`src/rtl/eth_pcs_block_lock.sv`:
```
// rtl/eth_pcs_block_lock.sv - 64b/66b PCS block lock state machine
`timescale 1ns/1ps

module eth_pcs_block_lock #(
    parameter int SH_CNT_MAX   = 64,
    parameter int SH_INVLD_MAX = 16,
    parameter int SLIP_WAIT    = 4,
    parameter int W_SYNC       = 2
) (
    input  logic              i_clk,
    input  logic              i_reset,
    input  logic              i_clk_en,
    input  logic [W_SYNC-1:0] i_sync_hdr,
    output logic              o_slip,
    output logic              o_block_lock,
    output logic              o_sh_valid
);

    // Counters are sized to hold their terminal value so they never wrap.
    localparam int CNT_W  = $clog2(SH_CNT_MAX + 1);
    localparam int INV_W  = $clog2(SH_INVLD_MAX + 1);
    localparam int WAIT_W = $clog2(SLIP_WAIT + 1);

    typedef enum logic [1:0] {
        LOCK_INIT,
        TEST_SH,
        SLIP_WAIT_ST
    } state_t;

    state_t              state_q, state_d;
    logic [CNT_W-1:0]    sh_cnt_q, sh_cnt_d, sh_cnt_inc;
    logic [INV_W-1:0]    invld_q, invld_d, invld_inc;
    logic [WAIT_W-1:0]   wait_q, wait_d, wait_inc;
    logic                lock_q, lock_d;
    logic                slip_q, slip_d;
    logic                valid_q, valid_d;
    logic                hdr_valid;

    // Only 01 and 10 are legal sync headers (data / control block).
    assign hdr_valid = i_sync_hdr[1] ^ i_sync_hdr[0];

    assign o_slip       = slip_q;
    assign o_block_lock = lock_q;
    assign o_sh_valid   = valid_q;

    // State and output registers; reset forces all outputs low at once.
    always_ff @(posedge i_clk or posedge i_reset) begin
        if (i_reset) begin
            state_q  <= LOCK_INIT;
            sh_cnt_q <= '0;
            invld_q  <= '0;
            wait_q   <= '0;
            lock_q   <= 1'b0;
            slip_q   <= 1'b0;
            valid_q  <= 1'b0;
        end else begin
            state_q  <= state_d;
            sh_cnt_q <= sh_cnt_d;
            invld_q  <= invld_d;
            wait_q   <= wait_d;
            lock_q   <= lock_d;
            slip_q   <= slip_d;
            valid_q  <= valid_d;
        end
    end

    // Next-state logic: one header is judged per enabled cycle.
    always_comb begin
        state_d    = state_q;
        sh_cnt_d   = sh_cnt_q;
        invld_d    = invld_q;
        wait_d     = wait_q;
        lock_d     = lock_q;
        slip_d     = 1'b0;
        valid_d    = valid_q;
        sh_cnt_inc = sh_cnt_q + CNT_W'(1);
        invld_inc  = invld_q + INV_W'(!hdr_valid);
        wait_inc   = wait_q + WAIT_W'(1);

        case (state_q)
            LOCK_INIT: begin
                sh_cnt_d = '0;
                invld_d  = '0;
                wait_d   = '0;
                lock_d   = 1'b0;
                state_d  = TEST_SH;
            end
            TEST_SH: begin
                if (i_clk_en) begin
                    valid_d  = hdr_valid;
                    sh_cnt_d = sh_cnt_inc;
                    invld_d  = invld_inc;
                    if (!lock_q) begin
                        // Acquiring: any bad header means wrong alignment.
                        if (!hdr_valid) begin
                            slip_d   = 1'b1;
                            sh_cnt_d = '0;
                            invld_d  = '0;
                            wait_d   = '0;
                            state_d  = SLIP_WAIT_ST;
                        end else if (sh_cnt_inc == CNT_W'(SH_CNT_MAX)) begin
                            lock_d   = 1'b1;
                            sh_cnt_d = '0;
                            invld_d  = '0;
                        end
                    end else begin
                        // Locked: too many bad headers wins over window end.
                        if (invld_inc == INV_W'(SH_INVLD_MAX)) begin
                            lock_d   = 1'b0;
                            slip_d   = 1'b1;
                            sh_cnt_d = '0;
                            invld_d  = '0;
                            wait_d   = '0;
                            state_d  = SLIP_WAIT_ST;
                        end else if (sh_cnt_inc == CNT_W'(SH_CNT_MAX)) begin
                            sh_cnt_d = '0;
                            invld_d  = '0;
                        end
                    end
                end
            end
            SLIP_WAIT_ST: begin
                // Let the gearbox settle; headers here are not judged.
                if (i_clk_en) begin
                    wait_d = wait_inc;
                    if (wait_inc == WAIT_W'(SLIP_WAIT)) begin
                        wait_d   = '0;
                        sh_cnt_d = '0;
                        invld_d  = '0;
                        state_d  = TEST_SH;
                    end
                end
            end
            default: begin
                state_d = LOCK_INIT;
            end
        endcase
    end

endmodule

```
`config.mk`:
```
export PLATFORM = asap7
export DESIGN_NAME = eth_pcs_block_lock
export DESIGN_NICKNAME = d
export VERILOG_FILES = /design/src/rtl/eth_pcs_block_lock.sv
export SDC_FILE = /design/constraint.sdc
export NUM_CORES = 1
export LEC_CHECK = 0
export BUFFER_PORTS_ARGS = -buffer_cell BUFx2_ASAP7_75t_R
export CORE_MARGIN = 1
export CORE_UTILIZATION = 35
export CORNER = WC
export CTS_BUF_LIST = BUFx4_ASAP7_75t_R BUFx8_ASAP7_75t_R
export DETAILED_ROUTE_END_ITERATION = 7
export HOLD_SLACK_MARGIN = 5.0
export PLACE_DENSITY_LB_ADDON = 0.3
export SYNTH_ARGS = -nofsm -noshare
export SYNTH_HDL_FRONTEND = slang
export SYNTH_SLANG_ARGS = --single-unit
```
`constraint.sdc`:
```
# times in ps, capacitances in fF
create_clock -name i_clk -period 723 [get_ports i_clk]
set_clock_uncertainty 10 [all_clocks]
set_input_delay 72.3 -clock i_clk [delete_from_list [all_inputs] [get_ports i_clk]]
set_output_delay 72.3 -clock i_clk [all_outputs]
set_load 2 [all_outputs]
```
# After elaboration in Yosys (flattened, before gate mapping)

Index checks and enable logic that the tools add are counted.

Input port bits: 5
Flip-flop bits (word level): 20
Output and inout port bits: 3
Logic and storage cells: 71

Mux-type cells: 41
Reductions and logical operators: 9
Bitwise gates (word level): 1
Equal/unequal tests: 10
Add/sub/neg operators: 3

Operators by type and width:

| operator                                                              | number |
|---|---|
| 7-bit 2-to-1 mux                                                      | 7 |
| 5-bit 2-to-1 mux                                                      | 7 |
| 7-bit one-hot mux with 3 select lines                                 | 1 |
| 3-bit 2-to-1 mux                                                      | 6 |
| 5-bit one-hot mux with 3 select lines                                 | 1 |
| 2-bit 2-to-1 mux                                                      | 6 |
| 1-bit 2-to-1 mux                                                      | 10 |
| 5-bit AND reduction                                                   | 2 |
| 3-bit one-hot mux with 3 select lines                                 | 1 |
| 7-bit by 1-bit adder with 7-bit output, second input constant         | 1 |
| 7-bit equality test, second input constant                            | 1 |
| 2-bit inequality test, second input constant                          | 3 |
| 3-bit inequality test, second input constant                          | 2 |
| 2-bit one-hot mux with 3 select lines                                 | 1 |
| 5-bit by 1-bit adder with 5-bit output                                | 1 |
| 5-bit equality test, second input constant                            | 1 |
| 2-bit AND reduction                                                   | 2 |
| 4-bit AND reduction                                                   | 1 |
| 3-bit by 1-bit adder with 3-bit output, second input constant         | 1 |
| 3-bit equality test, second input constant                            | 1 |
| 3-bit nonzero test                                                    | 1 |
| 2-bit by 1-bit equality test with 1-bit output, second input constant | 1 |
| 2-bit equality test, second input constant                            | 1 |
| 2-bit logical NOT                                                     | 1 |
| 4 further kinds                                                       | 4 |

# Depth between registers and ports, before layout

Gate-level depths: netlist (run 1).

Depth in word-level cells: 8
Depth in mapped cells: 7
Mapped depth without buffers: 5

# Worst setup path before layout (run 1)

Ideal clock, no wire load.

Kind: flip-flop to flip-flop
Start point: register invld_q[1]
End point: register state_q[1]
Setup slack: 309.2 ps
Required time: 679.6 ps
Library setup time: 33.4 ps
Arrival time: 370.5 ps
Clock period less this slack: 413.8 ps
Buffers on the path: 0
Stages on the path, launching flop included: 6
Cell sequence: DFFASRHQNx1 -> OR4x1 -> OR3x1 -> NAND3x1 -> AND4x2 -> OR2x6

Word-level cells in the longest chain between the ends: 4

Ends and longest elaborated chain:

| element                                | RTL line | RTL |
|---|---|---|
| from (decl)                            | 32       | `logic [INV_W-1:0] invld_q, invld_d, invld_inc;` |
| from (signal assigned)                 | 59       | `invld_q <= invld_d;` |
| 5-bit by 1-bit adder with 5-bit output | 77       | `invld_inc = invld_q + INV_W'(!hdr_valid);` |
| 5-bit equality test                    | 108      | `if (invld_inc == INV_W'(SH_INVLD_MAX)) begin` |
| 3-bit inequality test (no source line) | n/a      |  |
| 5-bit AND reduction (no source line)   | n/a      |  |
| to (signal assigned)                   | 57       | `state_q <= state_d;` |
| to (decl)                              | 30       | `state_t state_q, state_d;` |

Every way passes these cells.
A chain may end at the register's enable or synchronous reset.

# Worst setup path in the final report (run 1)

Same ends and word-level chain as after synthesis.

==> impl.org, run 1 <==
** Placed design
- Detailed placement finished with a half-perimeter wire length of 231 um.
- At the end of routability-driven placement, the weighted congestion stood at 0.494.
- During placement, the flow inserted port buffers numbering 7.
- Counting tap cells, the placed design contains a total of 208 instances.

** Timing
- Hold Fails Final Rpt :: 0
- Setup violations remaining at the end of the flow were counted as 0.
- Post-layout min period :: 439 ps
- Transition time at the pin with the least slew margin :: 166 ps
- Setup repair after global routing left no endpoint under its margin.
- The final count of pins violating max slew came to 0.
- Derived from the worst setup path, the maximum achievable clock frequency is 2280 MHz.
- The worst pin sits at a relative slew slack of 48.1%.
- The final critical path takes up 60.8% of the cycle.
- Summed over all failing endpoints, the final setup total negative slack is 0 ps.

** CTS
- In this run the number of H-tree levels came out at 1.
- Post-CTS timing repair inserted 0 buffers for setup.
- Post-CTS sizing :: 0
- Clock root buffer :: BUFx4_ASAP7_75t_R
- TritonCTS built the clock tree.
- Clock-pin slew was measured on the worst setup and hold paths at 36 ps.
- TritonCTS created 3 clock buffers.
- Hold repair after CTS inserted 0 buffers.
- The longest clock path from root to sink contains 2 buffers.
- CTS sink cnt :: 20
- Clock insertion delay at the later pin of the skew report :: 75 ps

** Cells and area
- The post-route netlist has 20.6% of its cells at a drive strength greater than 1.
- The final layout contains 166 nets.
- Share of the core filled with cells in the final layout :: 41.6%
- Fillcell total :: 275
- 0 antenna diodes ended up in the layout.
- Synth-to-layout area growth :: 15.3%
- After the flow finishes, the layout carries non-filler instances totaling 212.

** Power and ir drop
- Sequential group share of total power :: 36.2%
- The design draws 99.8 uW.
- For this design the ratio of total power to cell area is 4800 nW/um^2.
- Fraction of power consumed by the clock network :: 14.6%
- Combinational logic burns 49.2% of the power.
- Max rail drop VDD :: 0.866 mV
- Net switching component of the power :: 42.2 uW
- Leakage power figure :: 184 nW
- The internal power of the cells totals 57.4 uW.
- In this run switching power makes up 42.3% of total power.

** Drt
- In this run the remaining antenna-violating nets after routing total 0.
- Drt first pass iters :: 4
- DRC violation count after routing :: 0
- Dividing the detail-routed wire length by the instance count gives 1.47 um.
- The final layout contains routed wiring with a total length of 312 um.
- In the detailed route, the total length drawn on M3 is 156 um.
- In the routed layout, each cell is associated on average with a via count of 5.97.
- After detailed routing, the wire length on M2 is 129 um.
- Summed over all nets, wire length on M4 after detailed routing comes to 15 um.
- In this run, the number of DRC markers left after iteration 0 of detailed routing was 33.
- The routed layout has 1,265 vias.

** Status
- The run finished with clean final reports.

** Floorplanning
- Die outline width :: 9.18 um
- Die height :: 9.18 um
- 8 I/O pins were placed.
- The floorplan step defined a die boundary enclosing 84.2 um^2.
- Standard-cell rows :: 26
- The initial utilization of the core area, before any placement, comes to 36.0%.
- In this run the standard cell core region covers 50.0 um^2.

** GRT
- Total global-route track usage :: 4.74%
- First-pass GRT wire length :: 519 um
- The via count of the first global-routing pass came to 1,185.
- Largest net degree at the start of global routing :: 21
- After global routing the overflow that remains totals 0.

** Worst setup path
- For the worst setup path, the data arrival time is 477 ps.
- For the worst setup path, the data required time is 760 ps.
- By startpoint and endpoint, the worst setup path is classified as flip-flop to flip-flop.
- Critical path's slowest cell :: DFFASRHQNx1_ASAP7_75t_R
- Along the worst path, the maximum fanout reaches 6.
- Traced cell by cell, the critical path runs through OR4x1 > OR3x1 > NAND3x1 > AND4x2 > OR2x6.
- The worst setup path is captured at a flip-flop.
- Worst path max stage delay :: 126 ps
- Launching element type of the critical path :: flip-flop

** Synthesis
- Among all flip-flop cells after synthesis, the most frequent one is DFFASRHQNx1_ASAP7_75t_R.
- For this run, the number of Yosys warnings is 1.
- Cells after synthesis :: 135
- Synthesis-stage register bit count :: 20
- Summing the sequential cell areas from Yosys gives 42.0% of the chip area.
- For this run, asynchronously set or reset flops after synthesis account for 100%.
- Mean post-synth cell area :: 0.134 um^2
- After synthesis the cells add up to 18.0 um^2.
- Count of different cell masters after synthesis :: 33

** Job
- Number of max-cap violations :: 0

** Hold path
- Path category of the worst min-delay check :: input port to async pin
-- metrics by stage --
stage                     setup slack [ps]  instance area, um^2  hold WS [ps]
after floorplan                        309                 18.9          77.6
after global placement                 296                 20.4          84.1
after detailed placement               292                 20.4          85.7
after CTS                              285                 20.8          37.8
after global routing                   273                 20.8          39.9
final                                  284                 20.8          36.9
-- placed cells by master (no fill, tap or decap), types with 6 or more instances in the layout --
cell type / synthesis / routed
AND3x1_ASAP7_75t_R: 8 / 8
INVx1_ASAP7_75t_R: 20 / 20
TIEHIx1_ASAP7_75t_R: 1 / 20
NOR2x1_ASAP7_75t_R: 9 / 9
AND2x2_ASAP7_75t_R: 6 / 6
BUFx2_ASAP7_75t_R: 4 / 8
OR3x1_ASAP7_75t_R: 6 / 6
NAND2x1_ASAP7_75t_R: 8 / 8
AO21x1_ASAP7_75t_R: 11 / 11
OA21x2_ASAP7_75t_R: 6 / 6
DFFASRHQNx1_ASAP7_75t_R: 20 / 20
-- cells in the mapped netlist (6+ instances only) --
library cell	count	share of area, %
NOR2x1_ASAP7_75t_R	9	4.4
OA21x2_ASAP7_75t_R	6	3.4
AND2x2_ASAP7_75t_R	6	2.9
AO21x1_ASAP7_75t_R	11	5.3
NAND2x1_ASAP7_75t_R	8	3.9
OR3x1_ASAP7_75t_R	6	2.9
DFFASRHQNx1_ASAP7_75t_R	20	42
AND3x1_ASAP7_75t_R	8	3.9
INVx1_ASAP7_75t_R	20	4.9
-- per-layer routing --
metal	GRT usage (%)	up-vias	part of all wire (%)
M1	-	497	-
M2	10.9	719	41
M3	9.16	40	50
M4	1.01	9	4.8
M5	2.00	0	3.2
M6	0	0	0
M7	0	-	0
-- power groups by stage --
stage	combinational (mW)	sequential, mW	clock (mW)
6_report	0.0491	0.0362	0.0145
5_1_grt	0.0521	0.0369	0.0156
4_1_cts	0.0495	0.0361	0.0151
3_5_place_dp	0.0493	0.0366	0
3_3_place_gp	0.0484	0.0364	0
2_1_floorplan	0.0469	0.0336	0
-- final timing paths --
path                               startpoint           to  slack (ps)  depth (start not counted)
worst max-delay path               invld_q[1]   state_q[1]         284                          5
worst min-delay path                  i_reset  sh_cnt_q[0]          37                          3
worst max register to register     invld_q[1]   state_q[1]         284                          5
worst min register to register    sh_cnt_q[6]  sh_cnt_q[6]          84                          2
max in group asynchronous             i_reset       o_slip         629                          3
min in group i_clk              i_sync_hdr[1]   o_sh_valid          61                          4
-- area by class of cell --
cell class,instances,area [um^2],area share [%]
Multi-Input combinational cell,87,8.92,42.9
Sequential cell,20,7.58,36.5
Inverter,21,0.933,4.49
Timing Repair Buffer,8,0.583,2.81
Clock inverter,1,0.0729,0.351
Clock buffer,3,0.306,1.47
Tap cell,52,1.52,7.29
Tie cell,20,0.875,4.21
-- cell families after synthesis --
group           count (synthesis)  synth area share, %
compound gates                 29                 17.1
xor+xnor                        2                 1.86
buf+inv                        27                 8.25
flops                          20                 42.0
other cells                     1                0.243
simple gates                   56                 30.5
-- worst max-delay path, delay by kind of cell (launching register included) --
kind | cells | cell delay [ps]
flip-flops | 1 | 126
AND/OR/NAND/NOR | 5 | 275
-- sequential cells by signal, summed over array words and instances (netlist names) --
register	cells
state_q	2
sh_cnt_q	7
o_sh_valid	1
invld_q	5
wait_q	3
o_slip	1
o_block_lock	1
(Power assumes the default switching activity.)
==> run 2: changes to the inputs <==
clock period = 390 ps   (was 723 ps; I/O delays follow)
==> impl.org, run 2 (same netlist as run 1, synthesis figures left out) <==
** Floorplanning
- The I/O pin count is 8 (unchanged).
- Standard-cell rows :: 26 (unchanged)
- The floorplan die height was 9.18 um (unchanged).
- Core Box Area :: 50.0 um^2 (unchanged)
- Starting Density :: 36.0% (unchanged)
- Die outline width :: 9.18 um (unchanged)
- Die Footprint :: 84.2 um^2 (unchanged)

** Power and ir drop
- Sequential group share of total power :: 29.0% (was 36.2%)
- Net switching component of the power :: 83.3 uW (was 42.2 uW)
- The power per cell area came to 8920 nW/um^2 (was 4800 nW/um^2).
- Leakage power figure :: 219 nW (was 184 nW)
- Combinational share of power :: 58.7% (was 49.2%)
- The cell-internal power came to 119 uW (was 57.4 uW).
- Max rail drop VDD :: 1.72 mV (was 0.866 mV)
- The relative contribution of the clock network to total power came to 12.3% (was 14.6%).
- The switching share of total power is 41.1% (was 42.3%).
- The overall power was 203 uW (was 99.8 uW).

** GRT
- The global route total overflow is 0 (unchanged).
- The via count of the first global-routing pass is 1,271 (was 1,185).
- The total track usage is 5.09% (was 4.74%).
- The pin count of the biggest net entering global routing is 21 (unchanged).
- The first-pass GRT wire length was 554 um (was 519 um).

** Placed design
- The number of I/O port buffers is 7 (unchanged).
- RD Place Congestion :: 0.542 (was 0.494)
- Cell Count Post-Placement :: 230 (was 208)
- The half-perimeter wire length after detailed placement was 253 um (was 231 um).

** Cells and area
- Top register by number of flip-flops :: sh_cnt_q (unchanged)
- Leading cell types in the layout, fill and taps excluded :: 31 x BUFx2_ASAP7_75t_R, 20 x INVx1_ASAP7_75t_R, 20 x DFFASRHQNx1_ASAP7_75t_R, 20 x TIEHIx1_ASAP7_75t_R, 11 x AO21x1_ASAP7_75t_R (was 20 x INVx1_ASAP7_75t_R, 20 x DFFASRHQNx1_ASAP7_75t_R, 20 x TIEHIx1_ASAP7_75t_R)
- The area added between synthesis and finish was 26.0% (was 15.3%).
- Regs by FF count :: sh_cnt_q (7), invld_q (5), wait_q (3) (unchanged)
- Number of standard cells in the layout, taps in and fillers out :: 235 (was 212)
- The flip-flop count of the largest register, all copies and words added came to 7 (unchanged).
- Post-layout nets :: 190 (was 166)
- Share of the core filled with cells in the final layout :: 45.4% (was 41.6%)
- The fraction of final layout cells sized beyond drive strength 1 was 31.7% (was 20.6%).
- Leading cell type in the layout, fill and taps excluded :: BUFx2_ASAP7_75t_R
- The number of inserted diodes came to 0 (unchanged).

** Drt
- DRC marker count from the first detailed-route iteration :: 55 (was 33)
- Avg WL per Cell :: 1.41 um (was 1.47 um)
- Total via count in the routed design :: 1,373 (was 1,265)
- Total wirelength of the detailed-routed design :: 332 um (was 312 um)
- The iteration count of the initial detailed-routing pass was 3 (was 4).
- The number of nets still failing antenna checks after routing was 0 (unchanged).
- The post-detailed-route via-to-cell ratio is 5.84 (was 5.97).
- The DRC violation count after routing is 0 (unchanged).

** Timing
- The slack of the critical path was -9.58 ps (was 284 ps).
- Setup repair after global routing missed its margin :: yes (was no)
- The period utilization was 102% (was 60.8%).
- The final count of pins violating max slew is 0 (unchanged).
- The max-slew headroom at the worst pin was 16.4% (was 48.1%).
- Post-layout min period :: 400 ps (was 439 ps)
- Transition time at the pin with the least slew margin :: 268 ps (was 166 ps)
- Final hold slack :: 22.2 ps (was 36.9 ps)
- The achievable clock frequency is 2500 MHz (was 2280 MHz).
- Total negative slack for setup checks :: -28.5 ps (was 0 ps)
- Hold Fails Final Rpt :: 0 (unchanged)
- Endpoints failing setup :: 4 (was 0)

** CTS
- Clock root buffer :: BUFx4_ASAP7_75t_R (unchanged)
- The buffer levels on the longest clock path was 2 (unchanged).
- Post-CTS clock slew at the launch and capture registers of the worst setup and hold paths :: 33 ps (was 36 ps)
- The maximum level of the CTS H-tree was 1 (unchanged).
- Clock insertion delay at the later pin of the skew report :: 73 ps (was 75 ps)
- TritonCTS buffer count :: 3 (unchanged)
- The total clock sinks is 20 (unchanged).
- The CTS tree is done (unchanged).
- The cts-stage hold buffer count is 0 (unchanged).

** Worst setup path
- Arrival @ worst endpoint :: 436 ps (was 477 ps)
- Max FO, Critical Path :: 3 (was 6)
- The category of the worst setup path launch point is a flip-flop (unchanged).
- Largest delay contributor family on the critical path :: simple AND/OR/NAND/NOR gates (unchanged)
- Worst path max stage delay :: 109 ps (was 126 ps)
- The type of destination of the critical path is a flip-flop (unchanged).
- Required time of the critical path :: 427 ps (was 760 ps)
- Chain of cells forming the critical path :: OR4x1 > OR3x1 > NAND3x1 > AND4x2 > OR2x6 (unchanged)
- The category of the critical setup timing path is flip-flop to flip-flop (unchanged).
- Critical path's slowest cell :: DFFASRHQNx1_ASAP7_75t_R (unchanged)
- Crit path buf inv count :: 0 (unchanged)

** Status
- Violations in the final reports :: negative setup slack
- Status: finished with violations (was finished clean).

** Hold path
- The type of the most critical hold path was input port to async pin (unchanged).

** Job
- Number of max-cap violations :: 0 (unchanged)
==> run 2: cell types whose count changed in the layout (fill, tap and decap cells not counted) <==
| cell | before | now |
|---|---|---|
| INVx3_ASAP7_75t_R | 1 | 0 |
| NAND2x1_ASAP7_75t_R | 8 | 7 |
| AND3x4_ASAP7_75t_R | 0 | 1 |
| NAND2x2_ASAP7_75t_R | 0 | 1 |
| BUFx2_ASAP7_75t_R | 8 | 31 |
| AND2x2_ASAP7_75t_R | 6 | 5 |
| AND3x2_ASAP7_75t_R | 1 | 0 |
| AND4x2_ASAP7_75t_R | 2 | 3 |
| AND4x1_ASAP7_75t_R | 4 | 3 |
| AND2x4_ASAP7_75t_R | 0 | 1 |
| BUFx3_ASAP7_75t_R | 0 | 1 |
==> run 2: layout make-up <==
| cell class | count | area [um^2] |
|---|---|---|
| repair buffers | 32 | 2.35 |
| flip-flops and latches | 20 | 7.58 |
| clock buffers | 3 | 0.306 |
| well taps | 52 | 1.52 |
| fillers | 276 | 27.3 |
| multi-input cells | 87 | 9.16 |
| tie cells | 20 | 0.875 |
| inverters | 21 | 0.933 |
==> run 2: metrics by stage <==
step | cell area (um^2) | setup slack (ps)
floorplan | 19.0 | -21.3
global placement | 22.2 | -14.6
detailed placement | 22.2 | -17.9
CTS | 22.6 | -10.6
global route | 22.7 | -14.2
finish | 22.7 | -9.58
==> run 2: final timing paths <==
path / from / to / slack (ps) / depth (start not counted)
max reg2reg: invld_q[1] / state_q[1] / -10 / 5
max: invld_q[1] / state_q[1] / -10 / 5
min: i_reset / invld_q[2] / 22 / 2
min in group i_clk: i_clk_en / wait_q[0] / 33 / 3
max in group asynchronous: i_reset / state_q[1] / 299 / 2
min reg2reg: sh_cnt_q[6] / sh_cnt_q[6] / 86 / 2
==> run 2: layer usage <==
layer	track usage [%]	vias to the layer above	wire, um
M1	-	544	-
M3	10.3	60	172
M6	0	0	0
M4	1.39	7	22
M5	1.30	0	5
M7	0	-	0
M2	11.6	762	131
==> run 2: timing repair <==
item / in CTS / in global routing
gates resized for setup: 1 / 1
setup endpoints to repair: 6 / 8
pin swaps: 2 / 5
setup buffers: 1 / 1
==> run 2: power groups by stage <==
stage	clock network, mW	logic [mW]	registers, mW
floorplan	0	0.0886	0.0623
global placement	0	0.115	0.0593
detailed placement	0	0.116	0.0595
CTS	0.0259	0.119	0.0588
global route	0.0274	0.125	0.0595
finish	0.0250	0.119	0.0587
==> run 2: worst register-to-register path: cells and delay by family (launching register included) <==
family | cells | stage delay (ps)
AND/OR/NAND/NOR | 5 | 254
flip-flops | 1 | 109
